===== src/rtl/multicycle_control_unit_if.sv =====
// multicycle_control_unit_if: opcode/flag/handshake inputs and control outputs of the multicycle control unit.
// Perf counter signals exist only when MULTICYCLE_CU_PERF_EN is defined.
interface multicycle_control_unit_if #(
    parameter int OPCODE_W = 6,
    parameter int ALU_OP_W = 5
);
    logic [OPCODE_W-1:0] opcode;
    logic mem_ready, flag_z, flag_n, flag_c, flag_v;
    logic [ALU_OP_W-1:0] alu_op;
    logic alu_source, jump, ret, imm_pos, pc_or_data, mem_to_reg, write_address_DM;
    logic branch_zero, branch_negative, branch_carry, branch_overflow, branch_always;
    logic write_enable_DM, write_enable_RF, mem_req, ir_load, pc_load, pc_inc, alu_start;
    logic branch_taken, illegal_op, busy;
    logic [2:0] state;
`ifdef MULTICYCLE_CU_PERF_EN
    logic [31:0] instr_retired, cycle_count;
`endif
    modport master (
        input opcode, mem_ready, flag_z, flag_n, flag_c, flag_v,
        output alu_op, alu_source, jump, ret, imm_pos, pc_or_data, mem_to_reg, write_address_DM,
        output branch_zero, branch_negative, branch_carry, branch_overflow, branch_always,
        output write_enable_DM, write_enable_RF, mem_req, ir_load, pc_load, pc_inc, alu_start,
        output branch_taken, illegal_op, busy, state
`ifdef MULTICYCLE_CU_PERF_EN
        , output instr_retired, cycle_count
`endif
    );
    modport slave (
        output opcode, mem_ready, flag_z, flag_n, flag_c, flag_v,
        input alu_op, alu_source, jump, ret, imm_pos, pc_or_data, mem_to_reg, write_address_DM,
        input branch_zero, branch_negative, branch_carry, branch_overflow, branch_always,
        input write_enable_DM, write_enable_RF, mem_req, ir_load, pc_load, pc_inc, alu_start,
        input branch_taken, illegal_op, busy, state
`ifdef MULTICYCLE_CU_PERF_EN
        , input instr_retired, cycle_count
`endif
    );
endinterface


===== src/rtl/multicycle_control_unit.sv =====
// multicycle_control_unit: FETCH/DECODE/EXEC/MEM/WB sequencer with a registered control word.
// Define MULTICYCLE_CU_PERF_EN to add the instr_retired/cycle_count counters.
module multicycle_control_unit #(
    parameter int OPCODE_W   = 6,
    parameter int ALU_OP_W   = 5,
    parameter int MUL_CYCLES = 3,
    parameter int DIV_CYCLES = 8
) (
    input logic clk,
    input logic rst,
    multicycle_control_unit_if.master bus
);
    typedef enum logic [2:0] {FETCH, DECODE, EXEC, MEM, WB} state_t;
    typedef struct packed {
        logic [ALU_OP_W-1:0] alu_op;
        logic alu_source, imm_pos, jump, ret, pc_or_data, mem_to_reg, write_address_DM;
        logic branch_zero, branch_negative, branch_carry, branch_overflow, branch_always;
        logic illegal_op;
    } cw_t;
    state_t cur, nxt;
    cw_t cw, d;
    logic fresh, ex_first, hi, flow, taken;
    logic [5:0] op;
    logic [3:0] cnt, d_len;
    assign op = bus.opcode[5:0];
    assign hi = |(bus.opcode >> 6);
    always_comb begin
        d = '0;
        d_len = 4'd1;
        if (hi) d.illegal_op = 1'b1;
        else if (op[5] || !op[4]) begin
            d.alu_op = ALU_OP_W'(op[4:0]);
            d.alu_source = op[5];
            d.imm_pos = op[5];
            d_len = op[4:0] == 5'd7 ? 4'(MUL_CYCLES) : (op[4:0] == 5'd8 || op[4:0] == 5'd9) ? 4'(DIV_CYCLES) : 4'd1;
        end else begin
            case (op[3:0])
                4'h0: d.jump = 1'b1;
                4'h1: d.branch_zero = 1'b1;
                4'h2: d.branch_carry = 1'b1;
                4'h3: d.branch_negative = 1'b1;
                4'h4: d.branch_overflow = 1'b1;
                4'h5: d.branch_always = 1'b1;
                4'h8: begin d.ret = 1'b1; d.pc_or_data = 1'b1; end
                4'h9: begin d.alu_source = 1'b1; d.mem_to_reg = 1'b1; end
                4'ha: begin d.alu_source = 1'b1; d.write_address_DM = 1'b1; end
                default: d.illegal_op = 1'b1;
            endcase
        end
    end
    // fresh masks FETCH strobes for the first cycle out of reset
    always_ff @(posedge clk) begin
        if (rst) begin
            cur <= FETCH;
            fresh <= 1'b1;
            ex_first <= 1'b0;
        end else begin
            cur <= nxt;
            fresh <= 1'b0;
            ex_first <= cur == DECODE;
        end
    end
    always_ff @(posedge clk) begin
        if (rst) begin
            cw <= '0;
            cnt <= '0;
        end else if (cur == DECODE) begin
            cw <= d;
            cnt <= d_len - 4'd1;
        end else if (cur == EXEC && cnt != 4'd0) cnt <= cnt - 4'd1;
    end
    assign flow = cw.jump | cw.ret | cw.branch_zero | cw.branch_negative | cw.branch_carry | cw.branch_overflow | cw.branch_always;
    always_comb begin
        nxt = cur;
        case (cur)
            FETCH: nxt = (!fresh && bus.mem_ready) ? DECODE : FETCH;
            DECODE: nxt = EXEC;
            EXEC: nxt = cnt != 4'd0 ? EXEC : (flow || cw.illegal_op) ? FETCH : (cw.mem_to_reg || cw.write_address_DM) ? MEM : WB;
            MEM: nxt = !bus.mem_ready ? MEM : cw.write_address_DM ? FETCH : WB;
            default: nxt = FETCH;
        endcase
    end
    assign taken = cur == EXEC && ((cw.branch_zero & bus.flag_z) | (cw.branch_negative & bus.flag_n) |
        (cw.branch_carry & bus.flag_c) | (cw.branch_overflow & bus.flag_v) | cw.branch_always | cw.jump | cw.ret);
    always_comb begin
        bus.mem_req = (cur == FETCH && !fresh) || cur == MEM;
        bus.ir_load = cur == FETCH && !fresh && bus.mem_ready;
        bus.alu_start = cur == EXEC && ex_first;
        bus.branch_taken = taken;
        bus.pc_load = taken;
        bus.pc_inc = (cur == EXEC && (flow || cw.illegal_op) && !taken) ||
            (cur == MEM && cw.write_address_DM && bus.mem_ready) || cur == WB;
        bus.write_enable_DM = cur == MEM && cw.write_address_DM && bus.mem_ready;
        bus.write_enable_RF = cur == WB;
        bus.busy = cur != FETCH;
        bus.state = cur;
    end
    assign bus.alu_op = cw.alu_op;
    assign bus.alu_source = cw.alu_source;
    assign bus.imm_pos = cw.imm_pos;
    assign bus.jump = cw.jump;
    assign bus.ret = cw.ret;
    assign bus.pc_or_data = cw.pc_or_data;
    assign bus.mem_to_reg = cw.mem_to_reg;
    assign bus.write_address_DM = cw.write_address_DM;
    assign bus.branch_zero = cw.branch_zero;
    assign bus.branch_negative = cw.branch_negative;
    assign bus.branch_carry = cw.branch_carry;
    assign bus.branch_overflow = cw.branch_overflow;
    assign bus.branch_always = cw.branch_always;
    assign bus.illegal_op = cw.illegal_op;
`ifdef MULTICYCLE_CU_PERF_EN
    always_ff @(posedge clk) begin
        if (rst) begin
            bus.cycle_count <= '0;
            bus.instr_retired <= '0;
        end else begin
            bus.cycle_count <= bus.cycle_count + 32'd1;
            if (cur != FETCH && nxt == FETCH) bus.instr_retired <= bus.instr_retired + 32'd1;
        end
    end
`endif
endmodule


===== src/flat_wrapper.sv =====
// flat-port wrapper written by rule: the top's interface ports become plain ports
module multicycle_control_unit_flat 
#(
    parameter int OPCODE_W   = 6,
    parameter int ALU_OP_W   = 5,
    parameter int MUL_CYCLES = 3,
    parameter int DIV_CYCLES = 8
)
  (clk, rst, bus_opcode, bus_mem_ready, bus_flag_z, bus_flag_n, bus_flag_c, bus_flag_v, bus_alu_op, bus_alu_source, bus_jump, bus_ret, bus_imm_pos, bus_pc_or_data, bus_mem_to_reg, bus_write_address_DM, bus_branch_zero, bus_branch_negative, bus_branch_carry, bus_branch_overflow, bus_branch_always, bus_write_enable_DM, bus_write_enable_RF, bus_mem_req, bus_ir_load, bus_pc_load, bus_pc_inc, bus_alu_start, bus_branch_taken, bus_illegal_op, bus_busy, bus_state);
  multicycle_control_unit_if #(.OPCODE_W(OPCODE_W), .ALU_OP_W(ALU_OP_W)) bus_i ();
  input logic clk;
  input logic rst;
  input wire logic [$bits(bus_i.opcode)-1:0] bus_opcode;
  input wire logic [$bits(bus_i.mem_ready)-1:0] bus_mem_ready;
  input wire logic [$bits(bus_i.flag_z)-1:0] bus_flag_z;
  input wire logic [$bits(bus_i.flag_n)-1:0] bus_flag_n;
  input wire logic [$bits(bus_i.flag_c)-1:0] bus_flag_c;
  input wire logic [$bits(bus_i.flag_v)-1:0] bus_flag_v;
  output wire logic [$bits(bus_i.alu_op)-1:0] bus_alu_op;
  output wire logic [$bits(bus_i.alu_source)-1:0] bus_alu_source;
  output wire logic [$bits(bus_i.jump)-1:0] bus_jump;
  output wire logic [$bits(bus_i.ret)-1:0] bus_ret;
  output wire logic [$bits(bus_i.imm_pos)-1:0] bus_imm_pos;
  output wire logic [$bits(bus_i.pc_or_data)-1:0] bus_pc_or_data;
  output wire logic [$bits(bus_i.mem_to_reg)-1:0] bus_mem_to_reg;
  output wire logic [$bits(bus_i.write_address_DM)-1:0] bus_write_address_DM;
  output wire logic [$bits(bus_i.branch_zero)-1:0] bus_branch_zero;
  output wire logic [$bits(bus_i.branch_negative)-1:0] bus_branch_negative;
  output wire logic [$bits(bus_i.branch_carry)-1:0] bus_branch_carry;
  output wire logic [$bits(bus_i.branch_overflow)-1:0] bus_branch_overflow;
  output wire logic [$bits(bus_i.branch_always)-1:0] bus_branch_always;
  output wire logic [$bits(bus_i.write_enable_DM)-1:0] bus_write_enable_DM;
  output wire logic [$bits(bus_i.write_enable_RF)-1:0] bus_write_enable_RF;
  output wire logic [$bits(bus_i.mem_req)-1:0] bus_mem_req;
  output wire logic [$bits(bus_i.ir_load)-1:0] bus_ir_load;
  output wire logic [$bits(bus_i.pc_load)-1:0] bus_pc_load;
  output wire logic [$bits(bus_i.pc_inc)-1:0] bus_pc_inc;
  output wire logic [$bits(bus_i.alu_start)-1:0] bus_alu_start;
  output wire logic [$bits(bus_i.branch_taken)-1:0] bus_branch_taken;
  output wire logic [$bits(bus_i.illegal_op)-1:0] bus_illegal_op;
  output wire logic [$bits(bus_i.busy)-1:0] bus_busy;
  output wire logic [$bits(bus_i.state)-1:0] bus_state;
  assign bus_i.opcode = bus_opcode;
  assign bus_i.mem_ready = bus_mem_ready;
  assign bus_i.flag_z = bus_flag_z;
  assign bus_i.flag_n = bus_flag_n;
  assign bus_i.flag_c = bus_flag_c;
  assign bus_i.flag_v = bus_flag_v;
  assign bus_alu_op = bus_i.alu_op;
  assign bus_alu_source = bus_i.alu_source;
  assign bus_jump = bus_i.jump;
  assign bus_ret = bus_i.ret;
  assign bus_imm_pos = bus_i.imm_pos;
  assign bus_pc_or_data = bus_i.pc_or_data;
  assign bus_mem_to_reg = bus_i.mem_to_reg;
  assign bus_write_address_DM = bus_i.write_address_DM;
  assign bus_branch_zero = bus_i.branch_zero;
  assign bus_branch_negative = bus_i.branch_negative;
  assign bus_branch_carry = bus_i.branch_carry;
  assign bus_branch_overflow = bus_i.branch_overflow;
  assign bus_branch_always = bus_i.branch_always;
  assign bus_write_enable_DM = bus_i.write_enable_DM;
  assign bus_write_enable_RF = bus_i.write_enable_RF;
  assign bus_mem_req = bus_i.mem_req;
  assign bus_ir_load = bus_i.ir_load;
  assign bus_pc_load = bus_i.pc_load;
  assign bus_pc_inc = bus_i.pc_inc;
  assign bus_alu_start = bus_i.alu_start;
  assign bus_branch_taken = bus_i.branch_taken;
  assign bus_illegal_op = bus_i.illegal_op;
  assign bus_busy = bus_i.busy;
  assign bus_state = bus_i.state;
  multicycle_control_unit #(.OPCODE_W(OPCODE_W), .ALU_OP_W(ALU_OP_W), .MUL_CYCLES(MUL_CYCLES), .DIV_CYCLES(DIV_CYCLES)) u_core (.clk(clk), .rst(rst), .bus(bus_i));
endmodule

===== config.mk =====
export PLATFORM = ihp-sg13g2
export DESIGN_NAME = multicycle_control_unit_flat
export DESIGN_NICKNAME = d
export VERILOG_FILES = /design/src/rtl/multicycle_control_unit_if.sv /design/src/rtl/multicycle_control_unit.sv /design/src/flat_wrapper.sv
export SDC_FILE = /design/constraint.sdc
export NUM_CORES = 1
export LEC_CHECK = 0
export BUFFER_PORTS_ARGS = -buffer_cell sg13g2_buf_4
export CORE_AREA = 20 20 107 110
export DETAILED_ROUTE_END_ITERATION = 12
export DIE_AREA = 0 0 127 130
export PLACE_DENSITY = 0.58
export SYNTH_ARGS = -nofsm -noshare
export SYNTH_HDL_FRONTEND = slang
export SYNTH_SLANG_ARGS = --single-unit

===== constraint.sdc =====
create_clock -name clk -period 1.5 [get_ports clk]
set_clock_uncertainty 0.05 [all_clocks]
set_input_delay 0.15 -clock clk [delete_from_list [all_inputs] [get_ports clk]]
set_output_delay 0.15 -clock clk [all_outputs]
set_load 0.05 [all_outputs]

===== ihp-sg13g2_excerpts/config.mk =====
# Some lines of ihp-sg13g2/config.mk
# A value set with ?= is a default, which the design's own settings replace.
export DONT_USE_CELLS += \
sg13g2_lgcp_1 \
sg13g2_sighold \
sg13g2_slgcp_1 \
sg13g2_dfrbp_2
export IO_PLACER_V ?= Metal2
export IO_PLACER_H ?= Metal3
export MIN_ROUTING_LAYER    ?= Metal2
export MAX_ROUTING_LAYER    ?= Metal5

===== ihp-sg13g2_excerpts/tech.lef =====
# Some lines of ihp-sg13g2/lef/sg13g2_tech.lef
LAYER Metal1
  TYPE ROUTING ;
  DIRECTION HORIZONTAL ;
  PITCH 0.42 ;
  WIDTH 0.16 ;
END Metal1
LAYER Metal2
  TYPE ROUTING ;
  DIRECTION VERTICAL ;
  PITCH 0.48 ;
  WIDTH 0.20 ;
END Metal2
LAYER Metal3
  TYPE ROUTING ;
  DIRECTION HORIZONTAL ;
  PITCH 0.42 ;
  WIDTH 0.20 ;
END Metal3
LAYER Metal4
  TYPE ROUTING ;
  DIRECTION VERTICAL ;
  PITCH 0.48 ;
  WIDTH 0.20 ;
END Metal4
LAYER Metal5
  TYPE ROUTING ;
  DIRECTION HORIZONTAL ;
  PITCH 0.42 ;
  WIDTH 0.20 ;
END Metal5
# Some lines of ihp-sg13g2/lef/sg13g2_stdcell.lef
SITE CoreSite
  CLASS CORE ;
  SIZE 0.48 BY 3.78 ;
END CoreSite

===== ihp-sg13g2_excerpts/setRC.tcl =====
# Some lines of ihp-sg13g2/setRC.tcl
# Resistance in kohm and capacitance in pF, per um of wire. Final timing uses extracted values instead.
set_layer_rc -layer Metal2 -resistance 2.53519E-03 -capacitance 1.69121E-04
set_layer_rc -layer Metal3 -resistance 1.54329E-03 -capacitance 1.82832E-04
set_layer_rc -layer Metal4 -resistance 6.31424E-04 -capacitance 1.66454E-04
set_layer_rc -layer Metal5 -resistance 6.84051E-04 -capacitance 8.57431E-05
set_wire_rc -signal -resistance 2.07259E-03 -capacitance 1.73072E-04
set_wire_rc -clock -resistance 2.48603E-03 -capacitance 1.44812E-04

===== ihp-sg13g2_excerpts/cells.lib =====
/* An excerpt, not the whole library; the values are those that the flow read. It holds, for a
   selection of cell families, the type with the most total area after synthesis of run 1. Some
   cells of the worst setup path after layout of run 1 are included. Some of that path's arcs have
   their delay table, with only the index points near the path's slews and loads. Other cells,
   attributes and tables are omitted. */
/* ihp-sg13g2/lib/sg13g2_stdcell_typ_1p20V_25C.lib */
library (sg13g2_stdcell_typ_1p20V_25C) {
  delay_model : table_lookup;
  capacitive_load_unit (1,pf);
  leakage_power_unit : "1pW";
  time_unit : "1ns";
  voltage_unit : "1V";
  nom_temperature : 25;
  nom_voltage : 1.2;
  operating_conditions (sg13g2_stdcell_typ_1p20V_25C) {
    process : 1;
    temperature : 25;
    voltage : 1.2;
  }
  lu_table_template (TIMING_DELAY_7x7ds1) {
    variable_1 : input_net_transition;
    variable_2 : total_output_net_capacitance;
  }
  cell (sg13g2_a21oi_1) {
    area : 9.072;
    cell_leakage_power : 114.477;
    pin (Y) {
      direction : "output";
      function : "!((A1*A2)+B1)";
    }
    pin (A1) {
      direction : "input";
      capacitance : 0.00301392;
      rise_capacitance : 0.00298592;
      fall_capacitance : 0.00304192;
    }
    pin (A2) {
      direction : "input";
      capacitance : 0.00304949;
      rise_capacitance : 0.00309582;
      fall_capacitance : 0.00300316;
    }
    pin (B1) {
      direction : "input";
      capacitance : 0.00287829;
      rise_capacitance : 0.0029488;
      fall_capacitance : 0.00280779;
    }
  }
  cell (sg13g2_and2_1) {
    area : 9.072;
    cell_leakage_power : 137.61;
    pin (X) {
      direction : "output";
      function : "(A*B)";
    }
    pin (A) {
      direction : "input";
      capacitance : 0.00254256;
      rise_capacitance : 0.00254437;
      fall_capacitance : 0.00254074;
    }
    pin (B) {
      direction : "input";
      capacitance : 0.00253612;
      rise_capacitance : 0.0025895;
      fall_capacitance : 0.00248274;
    }
  }
  cell (sg13g2_dfrbpq_1) {
    area : 48.9888;
    cell_leakage_power : 510.516;
    pin (Q) {
      direction : "output";
      function : "IQ";
      timing () {
        related_pin : "CLK";
        timing_sense : non_unate;
        timing_type : rising_edge;
        cell_fall (TIMING_DELAY_7x7ds1) {
          index_1 ("0.0186, 0.0966");
          index_2 ("0.001, 0.0234");
          values ( \
            "0.154285, 0.209118", \
            "0.191894, 0.246853" \
          );
        }
      }
    }
    pin (CLK) {
      direction : "input";
      capacitance : 0.00276968;
      rise_capacitance : 0.00296935;
      fall_capacitance : 0.00253673;
    }
    pin (D) {
      direction : "input";
      capacitance : 0.00141962;
      rise_capacitance : 0.00140953;
      fall_capacitance : 0.00142972;
    }
    pin (RESET_B) {
      direction : "input";
      capacitance : 0.00508666;
      rise_capacitance : 0.00509659;
      fall_capacitance : 0.00507838;
    }
    ff (IQ,IQN) {
      clear : "RESET_B'";
      clocked_on : "CLK";
      next_state : "D";
    }
  }
  cell (sg13g2_nand2_1) {
    area : 7.2576;
    cell_leakage_power : 81.2456;
    pin (Y) {
      direction : "output";
      function : "!(A*B)";
    }
    pin (A) {
      direction : "input";
      capacitance : 0.00288593;
      rise_capacitance : 0.00292764;
      fall_capacitance : 0.00284422;
    }
    pin (B) {
      direction : "input";
      capacitance : 0.00297812;
      rise_capacitance : 0.00309603;
      fall_capacitance : 0.0028602;
    }
  }
  cell (sg13g2_nand3_1) {
    area : 9.072;
    pin (Y) {
      direction : "output";
      function : "!(A*B*C)";
      timing () {
        related_pin : "C";
        timing_sense : negative_unate;
        timing_type : combinational;
        cell_fall (TIMING_DELAY_7x7ds1) {
          index_1 ("0.0966, 0.174");
          index_2 ("0.001, 0.0234");
          values ( \
            "0.0828929, 0.223763", \
            "0.099889, 0.250183" \
          );
        }
      }
    }
    pin (A) {
      direction : "input";
      capacitance : 0.00287977;
      rise_capacitance : 0.00291574;
      fall_capacitance : 0.0028438;
    }
    pin (B) {
      direction : "input";
      capacitance : 0.00300949;
      rise_capacitance : 0.00311491;
      fall_capacitance : 0.00290407;
    }
    pin (C) {
      direction : "input";
      capacitance : 0.00297917;
      rise_capacitance : 0.00310025;
      fall_capacitance : 0.00285809;
    }
  }
  cell (sg13g2_nor2_1) {
    area : 7.2576;
    cell_leakage_power : 82.9235;
    pin (Y) {
      direction : "output";
      function : "!(A+B)";
    }
    pin (A) {
      direction : "input";
      capacitance : 0.00304068;
      rise_capacitance : 0.00301218;
      fall_capacitance : 0.00306918;
    }
    pin (B) {
      direction : "input";
      capacitance : 0.00291906;
      rise_capacitance : 0.00299277;
      fall_capacitance : 0.00284534;
    }
  }
  cell (sg13g2_nor4_1) {
    area : 10.8864;
    pin (Y) {
      direction : "output";
      function : "!(A+B+C+D)";
      timing () {
        related_pin : "C";
        timing_sense : negative_unate;
        timing_type : combinational;
        cell_rise (TIMING_DELAY_7x7ds1) {
          index_1 ("0.0966, 0.174");
          index_2 ("0.001, 0.0234");
          values ( \
            "0.121566, 0.390387", \
            "0.138547, 0.414868" \
          );
        }
      }
    }
    pin (A) {
      direction : "input";
      capacitance : 0.00298675;
      rise_capacitance : 0.0029524;
      fall_capacitance : 0.00302109;
    }
    pin (B) {
      direction : "input";
      capacitance : 0.003003;
      rise_capacitance : 0.00299387;
      fall_capacitance : 0.00301212;
    }
    pin (C) {
      direction : "input";
      capacitance : 0.00297233;
      rise_capacitance : 0.00298617;
      fall_capacitance : 0.00295848;
    }
    pin (D) {
      direction : "input";
      capacitance : 0.00283259;
      rise_capacitance : 0.00292446;
      fall_capacitance : 0.00274073;
    }
  }
  cell (sg13g2_or3_1) {
    area : 12.7008;
    pin (X) {
      direction : "output";
      function : "(A+B+C)";
      timing () {
        related_pin : "C";
        timing_sense : positive_unate;
        timing_type : combinational;
        cell_rise (TIMING_DELAY_7x7ds1) {
          index_1 ("0.0186, 0.0966, 0.174");
          index_2 ("0.001, 0.0234");
          values ( \
            "0.0563994, 0.122522", \
            "0.0926472, 0.159668", \
            "0.11542, 0.183625" \
          );
        }
      }
    }
    pin (A) {
      direction : "input";
      capacitance : 0.00259423;
      rise_capacitance : 0.00260481;
      fall_capacitance : 0.00258366;
    }
    pin (B) {
      direction : "input";
      capacitance : 0.00252763;
      rise_capacitance : 0.00256438;
      fall_capacitance : 0.00249088;
    }
    pin (C) {
      direction : "input";
      capacitance : 0.00240308;
      rise_capacitance : 0.00249939;
      fall_capacitance : 0.00230678;
    }
  }
}

======== Word-level counts from Yosys, hierarchy flattened ========
Index checks and enable logic that the tools add are counted.
operators by class
  add/subtract/negate cells ............... 2
  multiply operators ...................... 0
  divide/modulo/power cells ............... 0
  magnitude comparators ................... 0
  equal/unequal tests ..................... 15
  shift operators ......................... 0
  multiplexer cells ....................... 28
  bitwise logic cells ..................... 16
  reduce and logical (&&, ||, !) cells .... 27
operator list
  operator                                                             number
  4-bit two-way mux                                                    5
  3-bit two-way mux                                                    5
  1-bit two-way mux                                                    14
  4-bit == test (second input constant)                                3
  1-bit OR                                                             12
  3-bit one-hot mux with 4 select lines                                1
  11-bit two-way mux                                                   1
  5-bit by 4-bit == test with 1-bit output (second input constant)     2
  1-bit logical AND                                                    10
  9-bit OR reduction                                                   1
  4-bit by 2-bit == test with 1-bit output (second input constant)     2
  4-bit by 3-bit == test with 1-bit output (second input constant)     2
  4-bit by 1-bit subtractor with 4-bit output (second input constant)  2
  1-bit logical OR                                                     7
  3-bit by 2-bit == test with 1-bit output (second input constant)     2
  5-bit by 3-bit == test with 1-bit output (second input constant)     1
  5-bit two-way mux                                                    1
  1-bit bitwise AND                                                    4
  4-bit by 1-bit == test with 1-bit output (second input constant)     1
  4-bit logical NOT                                                    1
  4-bit nonzero test                                                   1
  3-bit by 1-bit == test with 1-bit output (second input constant)     1
  3-bit == test (second input constant)                                1
  1-bit logical NOT                                                    3
  other kinds (5)                                                      5
word-level totals
  register bits after elaboration ......... 27
  latch bits .............................. 0
  bits in writable memories ............... 0
  memory bits (read-only) ................. 0
  output and inout bits ................... 30
  word-level logic and storage cells ...... 106
  memories kept ........................... 0

======== Longest topological paths before layout ========
Gate-level depths: netlist of run 1.
  depth in word-level cells ............... 12
  depth in mapped cells ................... 6
  gate-level depth less buffers ........... 4

======== Worst setup path before layout of run 1 ========
OpenSTA, ideal clock, no wires.
  path type ............................... reg-to-output
  start ................................... register u_core.cur[2] (netlist: u_core.bus.state[2])
  end ..................................... output port bus_pc_inc
  arrival ................................. 1.372 ns
  required time ........................... 1.300 ns
  setup slack ............................. -0.072 ns
  stages on the path, launching flop included .. 4
  cell sequence ........................... dfrbpq_1 inv_1 nor3_1 or3_1
on the way
  elaborated cells on any way between the ends .. 11
  those cells by class .................... 3 x eq/ne; 8 x reduce/logical
RTL lines
  what                           line                           RTL
  start: declaration             multicycle_control_unit.sv:20  state_t cur, nxt;
  start signal: assignment       multicycle_control_unit.sv:58  cur <= nxt;
  3-bit == test                  --
  named net bus_write_enable_RF  flat_wrapper.sv:33             output wire logic [$bits(bus_i.write_enable_RF)-1:0] bus_write_enable_RF;
  1-bit logical OR               multicycle_control_unit.sv:92  (cur == MEM && cw.write_address_DM && bus.mem_ready) || cur == WB;
  end: declaration               flat_wrapper.sv:37             output wire logic [$bits(bus_i.pc_inc)-1:0] bus_pc_inc;
The timed path passes the listed nets, and every way through them passes these cells.

======== Cells and area after synthesis of run 1, for the excerpt's cell types ========
instances and area
  cell                           number  area (µm²)
  dfrbpq_1                       26      1273.7
  a21oi_1                        19      172.4
  nor2_1                         16      116.1
  nand2_1                        15      108.9
  nand3_1                        9       81.6
  and2_1                         5       45.4
  nor4_1                         4       43.5
  or3_1                          2       25.4
  types not in the excerpt (24)  68      690.9
  all cells                      164     2557.9

======== Worst setup path after layout of run 1, arc by arc ========
Loads are pin plus wire capacitance. Wire resistance can move a delay away from a plain table lookup.
launch
  path type ............................... reg-to-output
  clock arrival at the launching flip-flop .. 0.1903 ns
arc by arc
  cell      timing arc  transitions  wire delay to the input (ns)  slew at the input (ns)  load capacitance (pF)  cell delay (ns)  arrival at the output (ns)
  dfrbpq_1  CLK->Q      rise->fall   0.0000                        0.0442                  0.0168                 0.2052           0.3955
  nor3_1    A->Y        fall->rise   0.0001                        0.0593                  0.0093                 0.1644           0.5599
  nand3_1   C->Y        rise->fall   0.0001                        0.1514                  0.0099                 0.1537           0.7138
  nor4_1    C->Y        fall->rise   0.0002                        0.1097                  0.0038                 0.1587           0.8726
  or3_1     C->X        rise->rise   0.0000                        0.1310                  0.0060                 0.1177           0.9904
  buf_4     A->X        rise->rise   0.0001                        0.0373                  0.0534                 0.1233           1.1138
at the end point
  arrival ................................. 1.1145 ns
  required time ........................... 1.3000 ns
  setup slack ............................. 0.1855 ns

==> results of run 1 <==
-- area by class of cell --
class	instances	share of cell area
Multi-Input combinational cell	119	0.333
Clock buffer	5	0.0211
Clock inverter	2	0.00317
Timing Repair Buffer	53	0.204
Sequential cell	26	0.371
Inverter	8	0.0127
Tie cell	26	0.0549
-- how the worst max path moves through the flow --
| stage | endpoint | startpoint | cells past startpoint |
|---|---|---|---|
| finish | bus_pc_inc | u_core.bus.pc_or_data | 5 |
| global route | bus_pc_inc | u_core.bus.pc_or_data | 5 |
| CTS | bus_pc_inc | u_core.bus.pc_or_data | 5 |
| detailed placement | u_core.bus.alu_op[3] | u_core.bus.state[1] | 5 |
| global placement | u_core.bus.branch_negative | u_core.bus.state[1] | 5 |
| floorplan | bus_pc_inc | u_core.bus.state[1] | 4 |
-- metal layers --
layer   vias up  wire length (um)  part of all wire
Metal5        -                 0                 0
Metal4        0               132             0.023
Metal3       24              2590              0.46
Metal2      604              2890              0.51
Metal1      722                 -                 -
-- stage by stage --
step	power [W]	hold slack, ns	std cells	util	cell area, um^2
after detailed placement	0.00112	0.203	231	0.444	3330
after global placement	0.00112	0.203	231	0.444	3330
final	0.00138	0.0926	239	0.457	3430
after floorplan	0.00106	0.132	189	-	2750
after CTS	0.00140	0.0877	239	0.457	3430
after global routing	0.00143	0.0921	239	0.457	3430
-- repair_timing --
item / CTS / global route
setup buffers: 0 / 0
hold buffers: 1 / 0
hold endpoints to repair: 1 / 0
-- layout by cell type (no fill, tap or decap), types with 2 or more instances in the layout --
cell type | netlist | routed
nor4_1 | 4 | 4
a21oi_1 | 19 | 19
nor2_1 | 16 | 15
or2_1 | 2 | 2
nand2b_1 | 2 | 2
tiehi | 1 | 26
dfrbpq_1 | 26 | 26
and4_1 | 2 | 2
a22oi_1 | 10 | 10
nor2b_1 | 5 | 5
or3_1 | 2 | 2
and2_1 | 5 | 5
and3_1 | 2 | 2
nor2_2 | 1 | 2
nor3_1 | 7 | 6
nand3_1 | 9 | 9
buf_1 | 6 | 9
o21ai_1 | 3 | 3
nand4_1 | 7 | 7
nand2_1 | 15 | 15
inv_1 | 8 | 10
buf_4 | 1 | 47
-- synthesized netlist by cell type --
library cell | number | area [um^2]
nor2_1 | 16 | 116
nand2_1 | 15 | 109
nand3b_1 | 1 | 12.7
and2_1 | 5 | 45.4
a221oi_1 | 1 | 14.5
inv_1 | 8 | 43.5
buf_8 | 1 | 23.6
tiehi | 1 | 7.26
dfrbpq_1 | 26 | 1270
or2_1 | 2 | 18.1
or3_1 | 2 | 25.4
a21oi_1 | 19 | 172
or4_1 | 1 | 14.5
nand2b_1 | 2 | 18.1
buf_2 | 2 | 18.1
nor2b_1 | 5 | 45.4
nor2_2 | 1 | 10.9
and4_1 | 2 | 29.0
nor4_2 | 1 | 21.8
buf_1 | 6 | 43.5
a22oi_1 | 10 | 108
o21ai_1 | 3 | 27.2
nand4_1 | 7 | 76.2
buf_4 | 1 | 14.5
xor2_1 | 1 | 14.5
nor4_1 | 4 | 43.5
nand2b_2 | 1 | 14.5
a21o_1 | 1 | 12.7
and3_1 | 2 | 25.4
nor3_1 | 7 | 63.5
nor2b_2 | 1 | 12.7
nand3_1 | 9 | 81.6
-- worst reg2reg max path, stage delays in order (launching register included) --
cell and delay [ns]:
dfrbpq_1 0.26, nor2_2 0.16, and2_1 0.21, buf_1 0.21
nand4_1 0.13, a21oi_1 0.09
-- kinds of logic after synthesis --
group / after synthesis / synth area share
compound gates: 34 / 0.131
xor+xnor: 1 / 0.00567
buf+inv: 18 / 0.0560
flops: 26 / 0.498
other cells: 1 / 0.00284
simple gates: 84 / 0.306
-- power breakdown --
part	switching (W)	total (W)	internal [W]
Combinational	0.0000907	0.000149	0.0000580
Sequential	0.00000811	0.000959	0.000951
Clock	0.000148	0.000275	0.000127
Total	0.000247	0.00138	0.00114
==> impl_metrics.yaml, run 1 <==
status:
  status: "completed"
timing:
  hold_viol: 0
  finalSetupTns_ns: 0
  max_freq_ghz: 0.761
  setup_viol: 0
  worst_pin_slew_ns: 0.251
  setup_slack_ns: 0.185
  fin_crit_ns: 1.31
  fanout_violations: 0
  slew_viol_final: 0
  post-route-period-util: 0.876
  slew-limit-headroom: 0.900
  rsz0062_at_grt: "no"
setup_path:
  cp.arrival_ns: 1.11
  cp_max_fo: 4
  crit_required_ns: 1.30
  critical_path.top_delay_family: "simple AND/OR/NAND/NOR gates"
  worst_r2r_path_depth: 5
  rrSetupSlack_ns: 0.28
  r2r_end: "u_core.bus.branch_negative"
  slowest_delay_ns: 0.21
  critical-path-slowest-cell: "dfrbpq_1"
  r2r_start: "u_core.bus.state[1]"
  critPathLaunchType: "flop"
  cp_cell_sequence: "nor3_1, nand3_1, nor4_1, or3_1, buf_4"
  crit_buf_inv: 1
  crit_path_end_kind: "output pin"
  criticalPathCategory: "flop to output pin"
global_routing:
  top_usage_layer: "Metal2"
  antenna_found_initial: 0
  grt_overflow: 0
  use_metal2: 0.114
  grt_pass1_vias: 1402
  grt.total_usage: 0.0474
  metal3_usage: 0.0792
  grt_first_pass_wirelength_um: 8750
  grt_max_degree: 9
  metal4_usage: 0
power:
  pwr_density_cell_nw_per_um2: 403
  p_leak_nw: 269
  peakVddDrop_uv: 2520
worst_hold_path:
  hp-class: "input port to flop"
  whs_path_depth: 3
  hold_start: "bus_opcode[5]"
  hold_end: "u_core.bus.imm_pos"
clock_network:
  htreeDepth: 2
  cts_buffers: 5
  cts.clk_slew.worst_paths_ns: 0.04
  cts_buffer_depth: 2
  cts-root-buf: "buf_4"
  ctsResizeCount: 0
  cts_num_sinks: 26
  insertion_delay_ns: 0.20
  cts_tree: "done"
drt:
  wire_per_inst_um: 23.5
  routed_via_density: 5.65
  drt_iter0_markers: 42
  vias: 1350
  ant_nets: 0
  wl_um: 5620
  drt_pre_antenna_iters: 4
  drc: 0
floorplanning:
  die_x_um: 127
  rows: 23
  start_util: 0.341
  core-area_um2: 7510
  ioPinCount: 43
  die_h_um: 130
  tap_cells: 0
  die_area_um2: 16500
logic_synthesis:
  syn_area_um2: 2560
  ys_seq_area_frac: 0.498
  synth.distinct_cells: 32
  ys_warn_count: 1
  ys_ff_latch: 26
  syn_area_per_cell_um2: 15.6
  syn_inst: 164
run:
  cap_violations: 0
layout:
  n_fill_cell: 474
  ff_latch_area_um2: 1270
  multiInputGateArea_um2: 1140
  largest_reg_flops: 5
  drive_above_1_share: 0.226
  area_delta_synth_final_pct: 34.3
  nets: 252
  antenna_cells: 0
placement:
  routabilityCongestion: 0.496
  hpwl_um: 4650
  pre_cts_ws_ns: 0.297
  io_buffers: 42
No activity file was read; power rests on OpenSTA's default activity.
==> run 2: changes to the inputs <==
--- a/config.mk
+++ b/config.mk
@@ -6,9 +6,9 @@
 export NUM_CORES = 1
 export LEC_CHECK = 0
 export BUFFER_PORTS_ARGS = -buffer_cell sg13g2_buf_4
-export CORE_AREA = 20 20 107 110
+export CORE_AREA = 20 20 100 118
 export DETAILED_ROUTE_END_ITERATION = 12
-export DIE_AREA = 0 0 127 130
+export DIE_AREA = 0 0 120 138
 export PLACE_DENSITY = 0.58
 export SYNTH_ARGS = -nofsm -noshare
 export SYNTH_HDL_FRONTEND = slang
==> run 2 against run 1 <==
  * Flip-flop and latch count stayed put
  * Hold slack hardly changed
  * Global-route usage is 0.29 points higher
  * Worst setup slack worse by 0.036 ns
  * Clock power hardly changed
  * Via count is 1.6% lower
  * Highest routed layer unchanged
  * Count of clock-buffer cells in the layout stayed put
==> impl_metrics.yaml, run 2 (synthesis gave the netlist of run 1 again) <==
placement:
  io_buffers: 42
  hpwl_um: 4710
  routabilityCongestion: 0.500
run:
  cap_violations: 0
global_routing:
  antenna_found_initial: 0
  grt_max_degree: 9
  grt.total_usage: 0.0503
  grt_first_pass_wirelength_um: 9210
  grt_pass1_vias: 1416
  grt_overflow: 0
clock_network:
  cts.clk_slew.worst_paths_ns: 0.05
  htreeDepth: 2
  cts_num_sinks: 26
  cts_buffers: 5
  cts_tree: "done"
  cts-root-buf: "buf_4"
  cts_buffer_depth: 2
  insertion_delay_ns: 0.20
worst_hold_path:
  hold_start: "bus_opcode[1]"
  hp-class: "input port to flop"
floorplanning:
  die_x_um: 120
  ioPinCount: 43
  die_h_um: 138
  rows: 25
  tap_cells: 0
  start_util: 0.340
  core-area_um2: 7530
  die_area_um2: 16600
timing:
  fin_crit_ns: 1.35
  setup_viol: 0
  rsz0062_at_grt: "no"
  post-route-period-util: 0.900
  slew_viol_final: 0
  max_freq_ghz: 0.741
  finalSetupTns_ns: 0
  hold_viol: 0
  worst_pin_slew_ns: 0.246
  fanout_violations: 0
  slew-limit-headroom: 0.902
drt:
  wl_metal2_um: 3290
  metal4_length_um: 15
  vias: 1328
  drt_iter0_markers: 54
  wl_metal3_um: 2420
  ant_nets: 0
  routed_via_density: 5.53
  wire_per_inst_um: 23.9
  drt_pre_antenna_iters: 4
  wl_um: 5730
  drc: 0
setup_path:
  crit_path_end_kind: "output pin"
  crit_start: "u_core.bus.state[2]"
  rrSetupSlack_ns: 0.28
  criticalPathCategory: "flop to output pin"
  critPathLaunchType: "flop"
  crit_required_ns: 1.30
  cp.arrival_ns: 1.15
  r2r_start: "u_core.bus.state[1]"
  cp_max_fo: 7
layout:
  final_common_cell: "buf_4"
  drive_above_1_share: 0.221
  largest_reg_flops: 5
  final_cell_mix: "buf_4 (47), dfrbpq_1 (26), tiehi (26)"
  nets: 253
  area_delta_synth_final_pct: 34.5
  antenna_cells: 0
power:
  p_leak_nw: 265
  pwr_density_cell_nw_per_um2: 403
  power_w: 0.00139
  peakVddDrop_uv: 5300
status:
  status: "completed"
run 2: cell count changes in the layout (fill, tap and decap cells not counted), sizes merged:
cell and change:
buf +1
run 2: layout make-up:
| type | count | area, um^2 |
|---|---|---|
| clock buffer | 5 | 72.6 |
| clock inverter | 2 | 10.9 |
| fill | 498 | 4090 |
| inverter | 8 | 43.5 |
| multi-input combinational | 119 | 1140 |
| sequential | 26 | 1270 |
| tie | 26 | 189 |
| timing repair buffer | 54 | 706 |
run 2: path summary, 6_finish.rpt:
path | end | depth (start not counted)
worst max-delay path | bus_branch_taken | 4
worst min-delay path | u_core.bus.alu_op[1] | 3
worst max register to register | u_core.bus.branch_negative | 5
worst min register to register | u_core.cnt[3] | 2
run 2: worst max-delay path, cell delays in order, from the launching register on:
cell      delay [ns]
dfrbpq_1        0.24
nand2b_2        0.19
nor2_1          0.23
and2_1          0.16
buf_4           0.13
run 2: power by group:
part	internal, W	switching, W
clock	0.000127	0.000149
combinational	0.0000581	0.0000916
sequential	0.000951	0.00000855
total	0.00114	0.000249
run 2: per-stage QoR:
| step | std cells | area [um^2] | hold slack [ns] | setup slack [ns] | util |
|---|---|---|---|---|---|
| 2_1_floorplan | 189 | 2750 | 0.132 | 0.103 | - |
| 3_3_place_gp | 232 | 3340 | 0.222 | 0.335 | 0.444 |
| 3_5_place_dp | 232 | 3340 | 0.222 | 0.303 | 0.444 |
| 4_1_cts | 239 | 3420 | 0.00703 | 0.119 | 0.455 |
| 6_report | 240 | 3440 | 0.0929 | 0.150 | 0.457 |
| 5_1_grt | 240 | 3440 | 0.0799 | 0.0193 | 0.457 |
run 2: repair_timing:
item | 4_1_cts | 5_1_grt
gates resized for setup | 0 | 0
hold buffers | 0 | 1
setup buffers | 0 | 0
endpoints found under the hold margin | 0 | 1
run 2: routing by layer:
metal / GRT usage / share of wire
Metal2: 0.130 / 0.57
Metal5: 0 / 0
Metal4: 0 / 0.0026
Metal3: 0.0768 / 0.42
==> run 3: changes to the inputs <==
--- a/config.mk
+++ b/config.mk
@@ -7,9 +7,10 @@
 export LEC_CHECK = 0
 export BUFFER_PORTS_ARGS = -buffer_cell sg13g2_buf_4
 export CORE_AREA = 20 20 100 118
+export CTS_CLUSTER_DIAMETER = 60
 export DETAILED_ROUTE_END_ITERATION = 12
 export DIE_AREA = 0 0 120 138
-export PLACE_DENSITY = 0.58
+export PLACE_DENSITY = 0.6
 export SYNTH_ARGS = -nofsm -noshare
 export SYNTH_HDL_FRONTEND = slang
 export SYNTH_SLANG_ARGS = --single-unit
==> constraint.sdc (replaced) <==
create_clock -name clk -period 1.16 [get_ports clk]
set_clock_uncertainty 0.05 [all_clocks]
set_input_delay 0.116 -clock clk [delete_from_list [all_inputs] [get_ports clk]]
set_output_delay 0.116 -clock clk [all_outputs]
set_load 0.05 [all_outputs]
==> run 3 against run 2 <==
  * Via count is 7.0% higher
  * First-iteration DRC count is 5.6% higher
  * Register-to-register slack worse by 0.19 ns
  * Wire length is 1.3% higher
  * Sequential share of layout area is 1.9 points lower
  * Worst setup slack worse by 0.14 ns
  * Final area is 6.7% higher
  * Largest cell class unchanged
  * Largest power group unchanged
==> impl_metrics.yaml, run 3 (synthesis gave the netlist of run 1 again) <==
drt:
  drc: 0
  drt_pre_antenna_iters: 4
  vias: 1421
  ant_nets: 0
  wl_metal2_um: 3140
  drt_iter0_markers: 57
  wl_um: 5800
  wire_per_inst_um: 22.5
  metal4_length_um: 68
  routed_via_density: 5.51
  wl_metal3_um: 2600
clock_network:
  cts-root-buf: "buf_4"
  cts_tree: "done"
  cts_buffer_depth: 2
  cts_num_sinks: 26
  htreeDepth: 2
  cts_buffers: 5
  cts.clk_slew.worst_paths_ns: 0.05
  insertion_delay_ns: 0.20
floorplanning:
  start_util: 0.340
  ioPinCount: 43
  tap_cells: 0
  die_h_um: 138
  die_x_um: 120
  core-area_um2: 7530
  die_area_um2: 16600
  rows: 25
setup_path:
  cp.arrival_ns: 0.98
  cp_max_fo: 2
  critPathLaunchType: "flop"
  rrSetupSlack_ns: 0.09
  crit_path_end_kind: "output pin"
  cp_cell_sequence: "nor3_2, and3_1, nor4_2, or3_2, buf_8"
  slowest_delay_ns: 0.19
  criticalPathCategory: "flop to output pin"
  critical_path.top_delay_family: "simple AND/OR/NAND/NOR gates"
  critical-path-slowest-cell: "dfrbpq_2"
  crit_buf_inv: 1
  crit_required_ns: 0.99
worst_hold_path:
  hp-class: "input port to flop"
timing:
  finalSetupTns_ns: 0
  setup_viol: 0
  whs_ns: 0.0604
  slew_viol_final: 0
  hold_viol: 0
  worst_pin_slew_ns: 0.252
  post-route-period-util: 0.989
  fanout_violations: 0
  max_freq_ghz: 0.872
  fin_crit_ns: 1.15
  slew-limit-headroom: 0.899
  rsz0062_at_grt: "yes"
placement:
  io_buffers: 42
  hpwl_um: 4680
  dp_cells: 235
  routabilityCongestion: 0.501
layout:
  instances_no_fill: 258
  final_common_cell: "buf_4"
  antenna_cells: 0
  drive_above_1_share: 0.279
  final_cell_mix: "buf_4 (44), buf_1 (27), tiehi (26)"
  largest_reg_flops: 5
  final_util: 0.487
  nets: 271
  area_delta_synth_final_pct: 43.5
power:
  power_w: 0.00180
  peakVddDrop_uv: 4610
  p_leak_nw: 261
  pwr_density_cell_nw_per_um2: 491
run:
  cap_violations: 0
global_routing:
  antenna_found_initial: 0
  grt_pass1_vias: 1419
  grt_first_pass_wirelength_um: 9060
  grt_overflow: 0
  grt.total_usage: 0.0495
  grt_max_degree: 9
status:
  status: "completed"
[run 3: cell types whose count changed in the layout (fill, tap and decap cells not counted), sizes merged]
cell / delta
buf: +18
[run 3: area by class of cell]
cell class / count / area, um^2
tie: 26 / 189
sequential: 26 / 1290
clock buffer: 5 / 72.6
clock inverter: 2 / 10.9
multi-input combinational: 119 / 1180
timing repair buffer: 72 / 882
fill: 464 / 3860
inverter: 8 / 43.5
[run 3: metal layers]
layer | part of all wire | GRT usage | vias up
Metal4 | 0.012 | 0 | 0
Metal3 | 0.45 | 0.0781 | 16
Metal5 | 0 | 0 | -
Metal1 | - | - | 763
Metal2 | 0.54 | 0.125 | 642
[run 3: worst reg2reg max path: cells and delay by family, from the launching register on]
kind	cells	stage delay, ns
simple gates	3	0.53
flops	1	0.22
compound gates	1	0.14
[run 3: path summary, 6_finish.rpt]
| kind | from | to | cells after the start |
|---|---|---|---|
| worst max-delay path | u_core.bus.branch_always | bus_pc_inc | 5 |
| worst min-delay path | bus_opcode[5] | u_core.bus.alu_op[4] | 3 |
| worst max register to register | u_core.bus.state[2] | u_core.cnt[2] | 4 |
| worst min register to register | u_core.cnt[3] | u_core.cnt[3] | 2 |
[run 3: per-stage QoR]
stage	setup slack, ns	area [um^2]
finish	0.0127	3670
global route	-0.0654	3670
CTS	-0.00741	3580
detailed placement	0.0799	3390
global placement	0.0894	3390
floorplan	-0.0303	2770
[run 3: what timing repair did]
| item | 4_1_cts | 5_1_grt |
|---|---|---|
| hold buffers | 1 | 0 |
| setup buffers | 7 | 8 |
| pin swaps | 9 | 5 |
| endpoints found under the hold margin | 1 | 0 |
| gates resized for setup | 10 | 4 |
| endpoints found under the setup margin | 4 | 7 |
[run 3: where the power goes]
part / internal (W) / total (W) / switching, W
logic: 0.0000835 / 0.000204 / 0.000121
clock network: 0.000165 / 0.000358 / 0.000193
registers: 0.00123 / 0.00124 / 0.0000103
total: 0.00148 / 0.00180 / 0.000324
